<file path="src/rtl/mem_bank_arbiter_if.sv">
// Requester-side handshake plus single-port memory bank strobes for mem_bank_arbiter.
// The arbiter attaches through the slave modport; requesters and the bank use master.
interface mem_bank_arbiter_if #(
    parameter int unsigned NUM_REQ = 4,
    parameter int unsigned DATA_W  = 16,
    parameter int unsigned ADDR_W  = 9
);
    logic                      hold;
    logic [NUM_REQ-1:0]        req;
    logic [NUM_REQ-1:0]        we;
    logic [NUM_REQ*ADDR_W-1:0] addr;
    logic [NUM_REQ*DATA_W-1:0] wdata;
    logic [NUM_REQ-1:0]        gnt;
    logic [NUM_REQ-1:0]        rvalid;
    logic [DATA_W-1:0]         rdata;
    logic                      busy;
    logic                      mem_wr_en;
    logic                      mem_rd_en;
    logic                      mem_chip_en;
    logic [ADDR_W-1:0]         mem_wr_addr;
    logic [ADDR_W-1:0]         mem_rd_addr;
    logic [DATA_W-1:0]         mem_wr_data;
    logic [DATA_W-1:0]         mem_rd_data;

    modport slave (
        input  hold, req, we, addr, wdata, mem_rd_data,
        output gnt, rvalid, rdata, busy,
        output mem_wr_en, mem_rd_en, mem_chip_en, mem_wr_addr, mem_rd_addr, mem_wr_data
    );

    modport master (
        output hold, req, we, addr, wdata, mem_rd_data,
        input  gnt, rvalid, rdata, busy,
        input  mem_wr_en, mem_rd_en, mem_chip_en, mem_wr_addr, mem_rd_addr, mem_wr_data
    );
endinterface

</file>
<file path="src/rtl/mem_bank_arbiter.sv">
// Round-robin arbiter sharing one single-port memory bank among NUM_REQ requesters.
// Grants are combinational; the winning command is registered onto the bank port.
module mem_bank_arbiter #(
    parameter int unsigned NUM_REQ = 4,
    parameter int unsigned DEPTH   = 512,
    parameter int unsigned DATA_W  = 16,
    parameter int unsigned ADDR_W  = $clog2(DEPTH)
) (
    input logic               clk,
    input logic               rst,
    mem_bank_arbiter_if.slave bus
);
    localparam int unsigned IdxW = $clog2(NUM_REQ);

    if (NUM_REQ < 2 || NUM_REQ > 8) begin : g_bad_num_req
        $error("mem_bank_arbiter: NUM_REQ must be in 2..8");
    end
    if ((64'd1 << ADDR_W) < 64'(DEPTH)) begin : g_bad_addr_w
        $error("mem_bank_arbiter: ADDR_W too narrow for DEPTH");
    end

    logic [IdxW-1:0]    ptr_q;
    logic [IdxW-1:0]    win_idx;
    logic [IdxW-1:0]    cand_idx;
    logic [IdxW-1:0]    ptr_nxt;
    logic               win_found;
    int unsigned        cand;
    logic [NUM_REQ-1:0] gnt;
    logic               sel_we;
    logic [ADDR_W-1:0]  sel_addr;
    logic [DATA_W-1:0]  sel_data;

    logic               wr_en_q;
    logic               rd_en_q;
    logic               chip_en_q;
    logic [ADDR_W-1:0]  wr_addr_q;
    logic [ADDR_W-1:0]  rd_addr_q;
    logic [DATA_W-1:0]  wr_data_q;
    logic [IdxW-1:0]    rid_q;
    logic               rsp_valid_q;
    logic [IdxW-1:0]    rsp_id_q;

    // Search ptr, ptr+1, ... wrapping at NUM_REQ; first requester with req set wins.
    always_comb begin
        win_idx   = '0;
        win_found = 1'b0;
        cand      = 0;
        cand_idx  = '0;
        if (!rst && !bus.hold) begin
            for (int unsigned k = 0; k < NUM_REQ; k++) begin
                cand     = (32'(ptr_q) + k) % NUM_REQ;
                cand_idx = IdxW'(cand);
                if (!win_found && bus.req[cand_idx]) begin
                    win_found = 1'b1;
                    win_idx   = cand_idx;
                end
            end
        end
    end

    always_comb begin
        gnt      = win_found ? (NUM_REQ'(1) << win_idx) : '0;
        ptr_nxt  = (win_idx == IdxW'(NUM_REQ - 1)) ? '0 : win_idx + IdxW'(1);
        sel_we   = bus.we[win_idx];
        sel_addr = bus.addr[win_idx*ADDR_W +: ADDR_W];
        sel_data = bus.wdata[win_idx*DATA_W +: DATA_W];
    end

    always_ff @(posedge clk or posedge rst) begin
        if (rst) begin
            ptr_q       <= '0;
            wr_en_q     <= 1'b0;
            rd_en_q     <= 1'b0;
            chip_en_q   <= 1'b0;
            wr_addr_q   <= '0;
            rd_addr_q   <= '0;
            wr_data_q   <= '0;
            rid_q       <= '0;
            rsp_valid_q <= 1'b0;
            rsp_id_q    <= '0;
        end else begin
            wr_en_q   <= win_found & sel_we;
            rd_en_q   <= win_found & ~sel_we;
            chip_en_q <= win_found;
            if (win_found) begin
                ptr_q <= ptr_nxt;
                if (sel_we) begin
                    wr_addr_q <= sel_addr;
                    wr_data_q <= sel_data;
                end else begin
                    rd_addr_q <= sel_addr;
                    rid_q     <= win_idx;
                end
            end
            // Bank data arrives one cycle after the read strobe; tag it with the reader.
            rsp_valid_q <= rd_en_q;
            rsp_id_q    <= rid_q;
        end
    end

    assign bus.gnt         = gnt;
    assign bus.rvalid      = rsp_valid_q ? (NUM_REQ'(1) << rsp_id_q) : '0;
    assign bus.rdata       = bus.mem_rd_data;
    assign bus.busy        = wr_en_q | rd_en_q | rsp_valid_q;
    assign bus.mem_wr_en   = wr_en_q;
    assign bus.mem_rd_en   = rd_en_q;
    assign bus.mem_chip_en = chip_en_q;
    assign bus.mem_wr_addr = wr_addr_q;
    assign bus.mem_rd_addr = rd_addr_q;
    assign bus.mem_wr_data = wr_data_q;
endmodule
</file>
<file path="src/flat_wrapper.sv">
// flat-port wrapper written by rule: the top's interface ports become plain ports
module mem_bank_arbiter_flat 
#(
    parameter int unsigned NUM_REQ = 4,
    parameter int unsigned DEPTH   = 512,
    parameter int unsigned DATA_W  = 16,
    parameter int unsigned ADDR_W  = $clog2(DEPTH)
)
  (clk, rst, bus_hold, bus_req, bus_we, bus_addr, bus_wdata, bus_mem_rd_data, bus_gnt, bus_rvalid, bus_rdata, bus_busy, bus_mem_wr_en, bus_mem_rd_en, bus_mem_chip_en, bus_mem_wr_addr, bus_mem_rd_addr, bus_mem_wr_data);
  mem_bank_arbiter_if #(.NUM_REQ(NUM_REQ), .DATA_W(DATA_W), .ADDR_W(ADDR_W)) bus_i ();
  input logic clk;
  input logic rst;
  input wire logic [$bits(bus_i.hold)-1:0] bus_hold;
  input wire logic [$bits(bus_i.req)-1:0] bus_req;
  input wire logic [$bits(bus_i.we)-1:0] bus_we;
  input wire logic [$bits(bus_i.addr)-1:0] bus_addr;
  input wire logic [$bits(bus_i.wdata)-1:0] bus_wdata;
  input wire logic [$bits(bus_i.mem_rd_data)-1:0] bus_mem_rd_data;
  output wire logic [$bits(bus_i.gnt)-1:0] bus_gnt;
  output wire logic [$bits(bus_i.rvalid)-1:0] bus_rvalid;
  output wire logic [$bits(bus_i.rdata)-1:0] bus_rdata;
  output wire logic [$bits(bus_i.busy)-1:0] bus_busy;
  output wire logic [$bits(bus_i.mem_wr_en)-1:0] bus_mem_wr_en;
  output wire logic [$bits(bus_i.mem_rd_en)-1:0] bus_mem_rd_en;
  output wire logic [$bits(bus_i.mem_chip_en)-1:0] bus_mem_chip_en;
  output wire logic [$bits(bus_i.mem_wr_addr)-1:0] bus_mem_wr_addr;
  output wire logic [$bits(bus_i.mem_rd_addr)-1:0] bus_mem_rd_addr;
  output wire logic [$bits(bus_i.mem_wr_data)-1:0] bus_mem_wr_data;
  assign bus_i.hold = bus_hold;
  assign bus_i.req = bus_req;
  assign bus_i.we = bus_we;
  assign bus_i.addr = bus_addr;
  assign bus_i.wdata = bus_wdata;
  assign bus_i.mem_rd_data = bus_mem_rd_data;
  assign bus_gnt = bus_i.gnt;
  assign bus_rvalid = bus_i.rvalid;
  assign bus_rdata = bus_i.rdata;
  assign bus_busy = bus_i.busy;
  assign bus_mem_wr_en = bus_i.mem_wr_en;
  assign bus_mem_rd_en = bus_i.mem_rd_en;
  assign bus_mem_chip_en = bus_i.mem_chip_en;
  assign bus_mem_wr_addr = bus_i.mem_wr_addr;
  assign bus_mem_rd_addr = bus_i.mem_rd_addr;
  assign bus_mem_wr_data = bus_i.mem_wr_data;
  mem_bank_arbiter #(.NUM_REQ(NUM_REQ), .DEPTH(DEPTH), .DATA_W(DATA_W), .ADDR_W(ADDR_W)) u_core (.clk(clk), .rst(rst), .bus(bus_i));
endmodule
</file>
<file path="config.mk">
export PLATFORM = asap7
export DESIGN_NAME = mem_bank_arbiter_flat
export DESIGN_NICKNAME = d
export VERILOG_FILES = /design/src/rtl/mem_bank_arbiter_if.sv /design/src/rtl/mem_bank_arbiter.sv /design/src/flat_wrapper.sv
export SDC_FILE = /design/constraint.sdc
export NUM_CORES = 1
export LEC_CHECK = 0
export BUFFER_PORTS_ARGS = -buffer_cell BUFx2_ASAP7_75t_R
export CORE_ASPECT_RATIO = 1.1
export CORE_MARGIN = 1.2
export CORE_UTILIZATION = 47
export CORNER = TC
export DETAILED_ROUTE_END_ITERATION = 8
export PLACE_DENSITY_LB_ADDON = 0.1
export SLEW_MARGIN = 20
export SYNTH_ARGS = -nofsm -noshare
export SYNTH_HDL_FRONTEND = slang
export SYNTH_SLANG_ARGS = --single-unit
</file>
<file path="constraint.sdc">
# times in ps, capacitances in fF
create_clock -name clk -period 350 [get_ports clk]
set_input_delay 52.5 -clock clk [delete_from_list [all_inputs] [get_ports clk]]
set_output_delay 52.5 -clock clk [all_outputs]
set_load 2 [all_outputs]
</file>
==> metrics.md, run 1 <==
| Metric | Value |
|---|---|
| Worst setup path end | `bus_gnt[0]` |
| Seq/Total Area, Yosys | `36.8%` |
| CP max FO | `4` |
| Reg2reg start | `u_core.ptr_q[1]$_DFFE_PP0P_` |
| Max_slew headroom | `39.7%` |
| Synthesized cell area | `45.3 sq um` |
| Crit. path cell count | `7` |
| Minimum setup slack after placement | `2.29 ps` |
| Fin worst setup slack | `-14.5 ps` |
| Vias in the first global route | `3,989` |
| Die width | `11.8 um` |
| Tcrit/Tclk final | `104%` |
| Ys Warns | `1` |
| P per Cell Area | `10,100 nW/um^2` |
| Leakage | `46.8 nW` |
| Post-DRT Antenna Nets | `0` |
| Synth area leaders | `DFFASRHQNx1 (37%), AOI22x1 (14%), AND2x2 (7.1%)` |
| Commonest cells after routing, fill and taps aside | `BUFx2 (158), INVx1 (50), DFFASRHQNx1 (44), TIEHIx1 (44), AOI22x1 (43)` |
| Most common cell after layout, fill and taps aside | `BUFx2` |
| Final Slew Violations | `0` |
| Buf+Inv Stages, Crit Path | `2` |
| Avg Synthesized Cell Area | `0.137 sq um` |
| Non-filler cells, final | `605` |
| CP max stage cell | `DFFASRHQNx1` |
| Reg2reg path depth | `9` |
| Worst setup path startpoint | `u_core.ptr_q[1]$_DFFE_PP0P_` |
| Reg clk slew, reported paths | `47 ps` |
| XOR/XNOR share of the synthesized area | `0%` |
| Core Footprint | `92.8 sq um` |
| Max Cap Viol | `0` |
| I/O pin cnt | `189` |
| Drt drc | `0` |
| # diodes | `0` |
| CTS H-tree depth | `2` |
| Root Driver | `BUFx2` |
| Yosys cell types | `31` |
| Fillers | `around 550` |
| CP Capture Type | `output pin` |
| Crit path max-delay family | `compound AO/OA/AOI/OAI gates` |
| Most frequent CP cell | `BUFx6f` |
| Largest net degree at the start of global routing | `45` |
| Hold-critical path depth | `4` |
| Total gr overflow | `0` |
| Register area | `16.7 sq um` |
| Gp weighted congestion | `around 0.56` |
| Worst-case clock buffer depth | `2` |
| Clock latency on the worst-skew pair | `59 ps` |
| Layout cell share with drive strength beyond 1 | `54.2%` |
| 1st-iter DRT viols | `between 60 and 70` |
| Final wirelength | `1340 um` |
| Post-synthesis cell count | `roughly 330` |
| Sinks on the clock net | `44` |
| Post-layout min period | `364 ps` |
| Critical path's largest stage delay | `between 70 and 80 ps` |
| Die area | `149 sq um` |
| TritonCTS clock tree | `built` |
| Simple-gate share of the synthesized area | `17.2%` |
| Critical path required time | `slightly below 300 ps` |
| Worst R2R End | `u_core.bus.mem_wr_addr[4]$_DFFE_PP0P_` |
| Routed vias | `4,073` |
| DRT Pass-1 Iters | `4` |
| Routed length per instance | `around 2.2 um` |
| Dpl cells | `581` |
| First-pass GRT wire length | `a little over 2000 um` |
| Cts bufs inserted | `5` |
| Arrival @ worst endpoint | `312 ps` |
| PortBufs | `156` |
| Cell taking the most area after synthesis | `DFFASRHQNx1` |
| Flops & latches, synth | `44` |
| Worst-Margin Slew | `193 ps` |
| Compound-Gate Fraction of Synth Area | `32.5%` |
| Synth top area share | `between 30% and 40%` |
| Fin nets | `between 600 and 700` |
| Area occupied by multi-input gates | `~23 sq um` |
| Worst R2R Setup Slack | `-8 ps` |
| Count of final setup violators | `29` |
| Failing checks | `negative setup slack` |
| Max VDD drop | `2.98 mV` |
| Vias/cell | `6.73` |
| RSZ-0062 raised after global routing | `yes` |
| Status | `finished with violations` |
| Largest family of logic cells by synthesized area | `compound AO/OA/AOI/OAI gates` |
| Site Rows | `37` |
| Final setup TNS | `-94.1 ps` |
| Total Routing Usage GR | `a little over a tenth` |
| Crit-path cells | `AND2x2, AO21x1, AO221x1, AO21x2, BUFx6f, AND2x4, BUFx6f` |
| Area grow syn2layout | `36.0%` |
| Hold Fails Final Rpt | `0` |
| Hold Path Class | `in2reg` |
| Die H | `12.7 um` |
| Clock Skew | `approximately 6 ps` |
| Post-synthesis adder-cell area fraction | `0%` |
| Max frequency | `around 2.7 GHz` |
| Startpoint class of the critical path | `flip-flop` |
| Crit path kind | `reg2out` |
| Starting Density | `roughly 49%` |
| Placed wire-length estimate | `1020 um` |
| CTS Hold Bufs | `0` |
## registers in the layout, indices dropped and copies added, names as in the netlist
register / cells
u_core.bus.mem_wr_data: 16
u_core.bus.mem_rd_addr: 9
u_core.bus.mem_wr_addr: 9
u_core.ptr_q: 2
u_core.rid_q: 2
u_core.rsp_id_q: 2
u_core.bus.mem_chip_en: 1
u_core.bus.mem_rd_en: 1
u_core.bus.mem_wr_en: 1
u_core.rsp_valid_q: 1
## metal layers
layer	up-vias	wire [um]	global-route usage (%)
M1	1493	-	-
M2	2144	421	21.1
M3	312	611	20.4
M4	116	186	5.24
M5	8	122	6.03
M6	0	1	0.170
M7	-	0	0
## cells in the mapped netlist
| master | number |
|---|---|
| OR4x1 | 11 |
| OA21x2 | 20 |
| DFFASRHQNx1 | 44 |
| NOR2x1 | 2 |
| NOR2x2 | 1 |
| OR2x2 | 1 |
| AND4x2 | 1 |
| NAND2x2 | 1 |
| BUFx2 | 25 |
| AOI221x1 | 1 |
| BUFx6f | 2 |
| AO21x1 | 5 |
| OA211x2 | 17 |
| INVx1 | 51 |
| OAI21x1 | 2 |
| BUFx3 | 8 |
| NAND2x1 | 3 |
| OR3x1 | 3 |
| AOI22x1 | 43 |
| AO21x2 | 1 |
| AND4x1 | 1 |
| AND2x2 | 37 |
| AND3x1 | 8 |
| TIEHIx1 | 1 |
| AO22x1 | 9 |
| AO221x1 | 2 |
| NOR3x1 | 9 |
| BUFx12f | 3 |
| AOI21x1 | 16 |
| AO22x2 | 1 |
| BUFx4f | 2 |
## metrics by stage
stage	hold WS [ps]	instance area (sq um)	utilization, %	total power [mW]
after global routing	24.4	61.7	66.5	0.648
after floorplan	48.8	47.2	-	0.442
after CTS	27.2	61.2	65.9	0.620
final	28.2	61.7	66.5	0.624
after detailed placement	51.6	58.7	63.3	0.528
after global placement	51.2	58.7	63.3	0.525
## worst min path at each step
stage | slack (ps) | from | endpoint
2_1_floorplan | 49 | u_core.rid_q[1]$_DFFE_PP0P_ | u_core.rsp_id_q[1]$_DFF_PP0_
3_3_place_gp | 51 | u_core.rid_q[1]$_DFFE_PP0P_ | u_core.rsp_id_q[1]$_DFF_PP0_
3_5_place_dp | 52 | u_core.rid_q[1]$_DFFE_PP0P_ | u_core.rsp_id_q[1]$_DFF_PP0_
4_1_cts | 27 | bus_wdata[21] | u_core.bus.mem_wr_data[5]$_DFFE_PP0P_
5_1_grt | 24 | bus_wdata[19] | u_core.bus.mem_wr_data[3]$_DFFE_PP0P_
6_report | 28 | bus_wdata[18] | u_core.bus.mem_wr_data[2]$_DFFE_PP0P_
## power by group
group / total [mW] / switching [mW] / internal (mW)
Sequential: 0.228 / 0.0310 / 0.197
Clock: 0.0756 / 0.0562 / 0.0194
Combinational: 0.320 / 0.163 / 0.158
Total: 0.624 / 0.250 / 0.374
## logic make-up (layout without fill, tap and decap cells)
logic type | after synthesis | in the layout
buf+inv | 91 | 248
other cells | 1 | 44
flops | 44 | 44
compound gates | 117 | 117
simple gates | 78 | 78
## cell type report
cell class	instances	area share (%)
Timing Repair Buffer	189	24.6
Clock buffer	5	0.591
Multi-Input combinational cell	195	37.1
Tie cell	44	3.12
Tap cell	74	3.50
Sequential cell	44	27.1
Inverter	51	3.64
Clock inverter	3	0.449
## tightest hold or removal path, stage by stage
cell and delay, ps:
BUFx2 16, AOI22x1 9, OA211x2 24, AOI22x1 10
## timing repair
item,in CTS,in global routing
setup endpoints to repair,19,41
cloned,1,1
resized for setup,22,6
pin swaps,6,1
setup buffers,11,4
Note: power is estimated with default switching activity, not from simulation.
==> inputs of run 2 (changes only) <==
==> constraint.sdc (replaced) <==
# times in ps, capacitances in fF
create_clock -name clk -period 350 [get_ports clk]
set_input_delay 70 -clock clk [delete_from_list [all_inputs] [get_ports clk]]
set_output_delay 70 -clock clk [all_outputs]
set_load 2 [all_outputs]
==> run 2 against run 1 <==
Net effect:
- the run still ends with negative setup slack unresolved
- clock power up 6.0%
- clock-buffer cell count increased by 1
- hold slack gained 20 ps
- sequential power about the same
- first-iteration DRC count increased by 24%
- critical path depth down 1
- global-route usage is 0.38 points lower
- core utilization is 1.0 points higher
- largest cell class unchanged
- largest power group unchanged
==> metrics.md, run 2 (synthesis gave the netlist of run 1 again) <==
| Metric | Value |
|---|---|
| Buf+Inv Stages, Crit Path | `1` |
| Critical path's largest stage delay | `80 ps` |
| CP Capture Type | `output pin` |
| Hold-critical path depth | `4` |
| Total gr overflow | `0` |
| Reg2reg path depth | `10` |
| Die H | `12.7 um` |
| Largest register FFs | `16` |
| Post-layout min period | `374 ps` |
| Total Routing Usage GR | `10.3%` |
| Net Switching | `0.248 mW` |
| Commonest cells after routing, fill and taps aside | `BUFx2 (157), INVx1 (49), DFFASRHQNx1 (44), TIEHIx1 (44), AOI22x1 (43)` |
| Largest net degree at the start of global routing | `45` |
| Comb power frac | `51.3%` |
| Sequential share of power | `between 30 and 40%` |
| Routed length per instance | `between 2 and 2.5 um` |
| Max VDD drop | `around 3.0 mV` |
| Non-filler cells, final | `614` |
| Switching share of power | `around two fifths` |
| Reg2reg start | `u_core.ptr_q[1]$_DFFE_PP0P_` |
| RSZ-0062 raised after global routing | `yes` |
| Area occupied by multi-input gates | `22.8 sq um` |
| Power share of the clock group | `12.6%` |
| Starting Density | `48.9%` |
| CP max FO | `4` |
| CTS Hold Bufs | `0` |
| Register area | `16.7 sq um` |
| Clock latency on the worst-skew pair | `57 ps` |
| Startpoint class of the critical path | `flip-flop` |
| Endpoint of the worst hold path | `u_core.bus.mem_wr_data[10]$_DFFE_PP0P_` |
| PortBufs | `156` |
| Routed vias | `4,062` |
| Max Cap Viol | `0` |
| Worst-Margin Slew | `roughly 200 ps` |
| Final Cell Area | `62.6 sq um` |
| Arrival @ worst endpoint | `304 ps` |
| Internal power | `just under 0.4 mW` |
| Fin worst setup slack | `-24.2 ps` |
| Min-delay src | `bus_wdata[26]` |
| DP Area | `between 50 and 60 sq um` |
| I/O pin cnt | `189` |
| P per Cell Area | `between 10,000 and 15,000 nW/um^2` |
| Failing checks | `negative setup slack` |
| # diodes | `0` |
| Post-DRT Antenna Nets | `0` |
| Leakage | `48.3 nW` |
| Worst R2R End | `u_core.bus.mem_wr_data[1]$_DFFE_PP0P_` |
| Reg clk slew, reported paths | `44 ps` |
| Final Power | `0.634 mW` |
| TritonCTS clock tree | `built` |
| Critical path required time | `280 ps` |
| Hold Path Class | `in2reg` |
| Gp weighted congestion | `0.570` |
| Sinks on the clock net | `44` |
| Dpl cells | `593` |
| Vias/cell | `6.62` |
| Tcrit/Tclk final | `107%` |
| Die area | `around 150 sq um` |
| 1st-iter DRT viols | `between 80 and 90` |
| Most common cell after layout, fill and taps aside | `BUFx2` |
| Worst R2R Setup Slack | `-7 ps` |
| Status | `finished with violations` |
| Placed wire-length estimate | `1060 um` |
| Crit path kind | `reg2out` |
| Minimum setup slack after placement | `-4.37 ps` |
| Fin nets | `666` |
| Hold Fails Final Rpt | `0` |
| Layout cell share with drive strength beyond 1 | `~54%` |
| CTS H-tree depth | `2` |
| Clock Skew | `5.17 ps` |
| Final hold slack | `47.8 ps` |
| Count of final setup violators | `32` |
| Final Slew Violations | `0` |
| Max frequency | `2.67 GHz` |
| Root Driver | `BUFx2` |
| Worst-case clock buffer depth | `2` |
| DRT Pass-1 Iters | `3` |
| Crit-path cells | `AND2x2, AO21x1, AO221x1, AO21x2, AND2x4, BUFx6f` |
| Cts bufs inserted | `5` |
| Fillers | `530` |
| CP max stage cell | `DFFASRHQNx1` |
| Site Rows | `37` |
| First-pass GRT wire length | `between 1500 and 2000 um` |
| Vias in the first global route | `3,876` |
| Drt drc | `0` |
| Crit path max-delay family | `compound AO/OA/AOI/OAI gates` |
| Area grow syn2layout | `38.1%` |
| Die width | `11.8 um` |
| Max_slew headroom | `37.3%` |
| Core Footprint | `92.8 sq um` |
| Final wirelength | `1330 um` |
[run 2: changes by cell type in the layout (fill, tap and decap cells not counted), sizes merged]
cell and change:
INV -1, BUF +10
[run 2: worst max path at each step]
stage,slack (ps),depth (start not counted),to,start
after floorplan,3,7,bus_gnt[2],u_core.ptr_q[1]$_DFFE_PP0P_
after global placement,2,9,u_core.bus.mem_rd_addr[5]$_DFFE_PP0P_,bus_req[0]
after detailed placement,-4,9,u_core.bus.mem_rd_addr[5]$_DFFE_PP0P_,bus_req[0]
after CTS,-22,6,bus_gnt[0],u_core.ptr_q[1]$_DFFE_PP0P_
after global routing,-33,6,bus_gnt[0],u_core.ptr_q[1]$_DFFE_PP0P_
final,-24,6,bus_gnt[0],u_core.ptr_q[1]$_DFFE_PP0P_
[run 2: what timing repair did]
action,CTS,global route
cloned,0,3
setup buffers,8,2
endpoints found under the setup margin,11,40
resized for setup,17,13
pin swaps,6,1
[run 2: per-stage QoR]
step                      TNS (ps)  util, %
after floorplan                  0        -
after global placement           0     64.6
after detailed placement     -43.0     64.6
after CTS                    -60.0     66.7
after global routing          -470     67.5
final                         -183     67.5
[run 2: routing by layer]
layer  GRT usage, %  wire length [um]
M4             4.81               185
M6            0.170                 1
M2             20.3               405
M5             4.92               102
M7                0                 0
M3             20.5               630
[run 2: area by class of cell]
class / instances / share of cell area [%]
clock buffers: 6 / 0.861
clock inverters: 2 / 0.279
inverters: 51 / 3.61
multi-input cells: 195 / 36.4
flip-flops and latches: 44 / 26.6
well taps: 74 / 3.45
tie cells: 44 / 3.07
repair buffers: 198 / 25.7
[run 2: power groups by stage]
stage               registers [mW]  clock network (mW)  logic, mW
global route                 0.231              0.0848      0.341
global placement             0.233                   0      0.301
finish                       0.229              0.0801      0.325
floorplan                    0.229                   0      0.213
detailed placement           0.234                   0      0.304
CTS                          0.228              0.0797      0.320
[run 2: worst reg2reg max path: stages, from the launching register on]
cell and delay, ps:
DFFASRHQNx1 80, AND2x2 30, AO21x1 25, AOI221x1 22, BUFx3 27, BUFx6f 17
AND4x2 38, NOR2x2 13, AO21x2 39, BUFx6f 28, AOI22x1 18
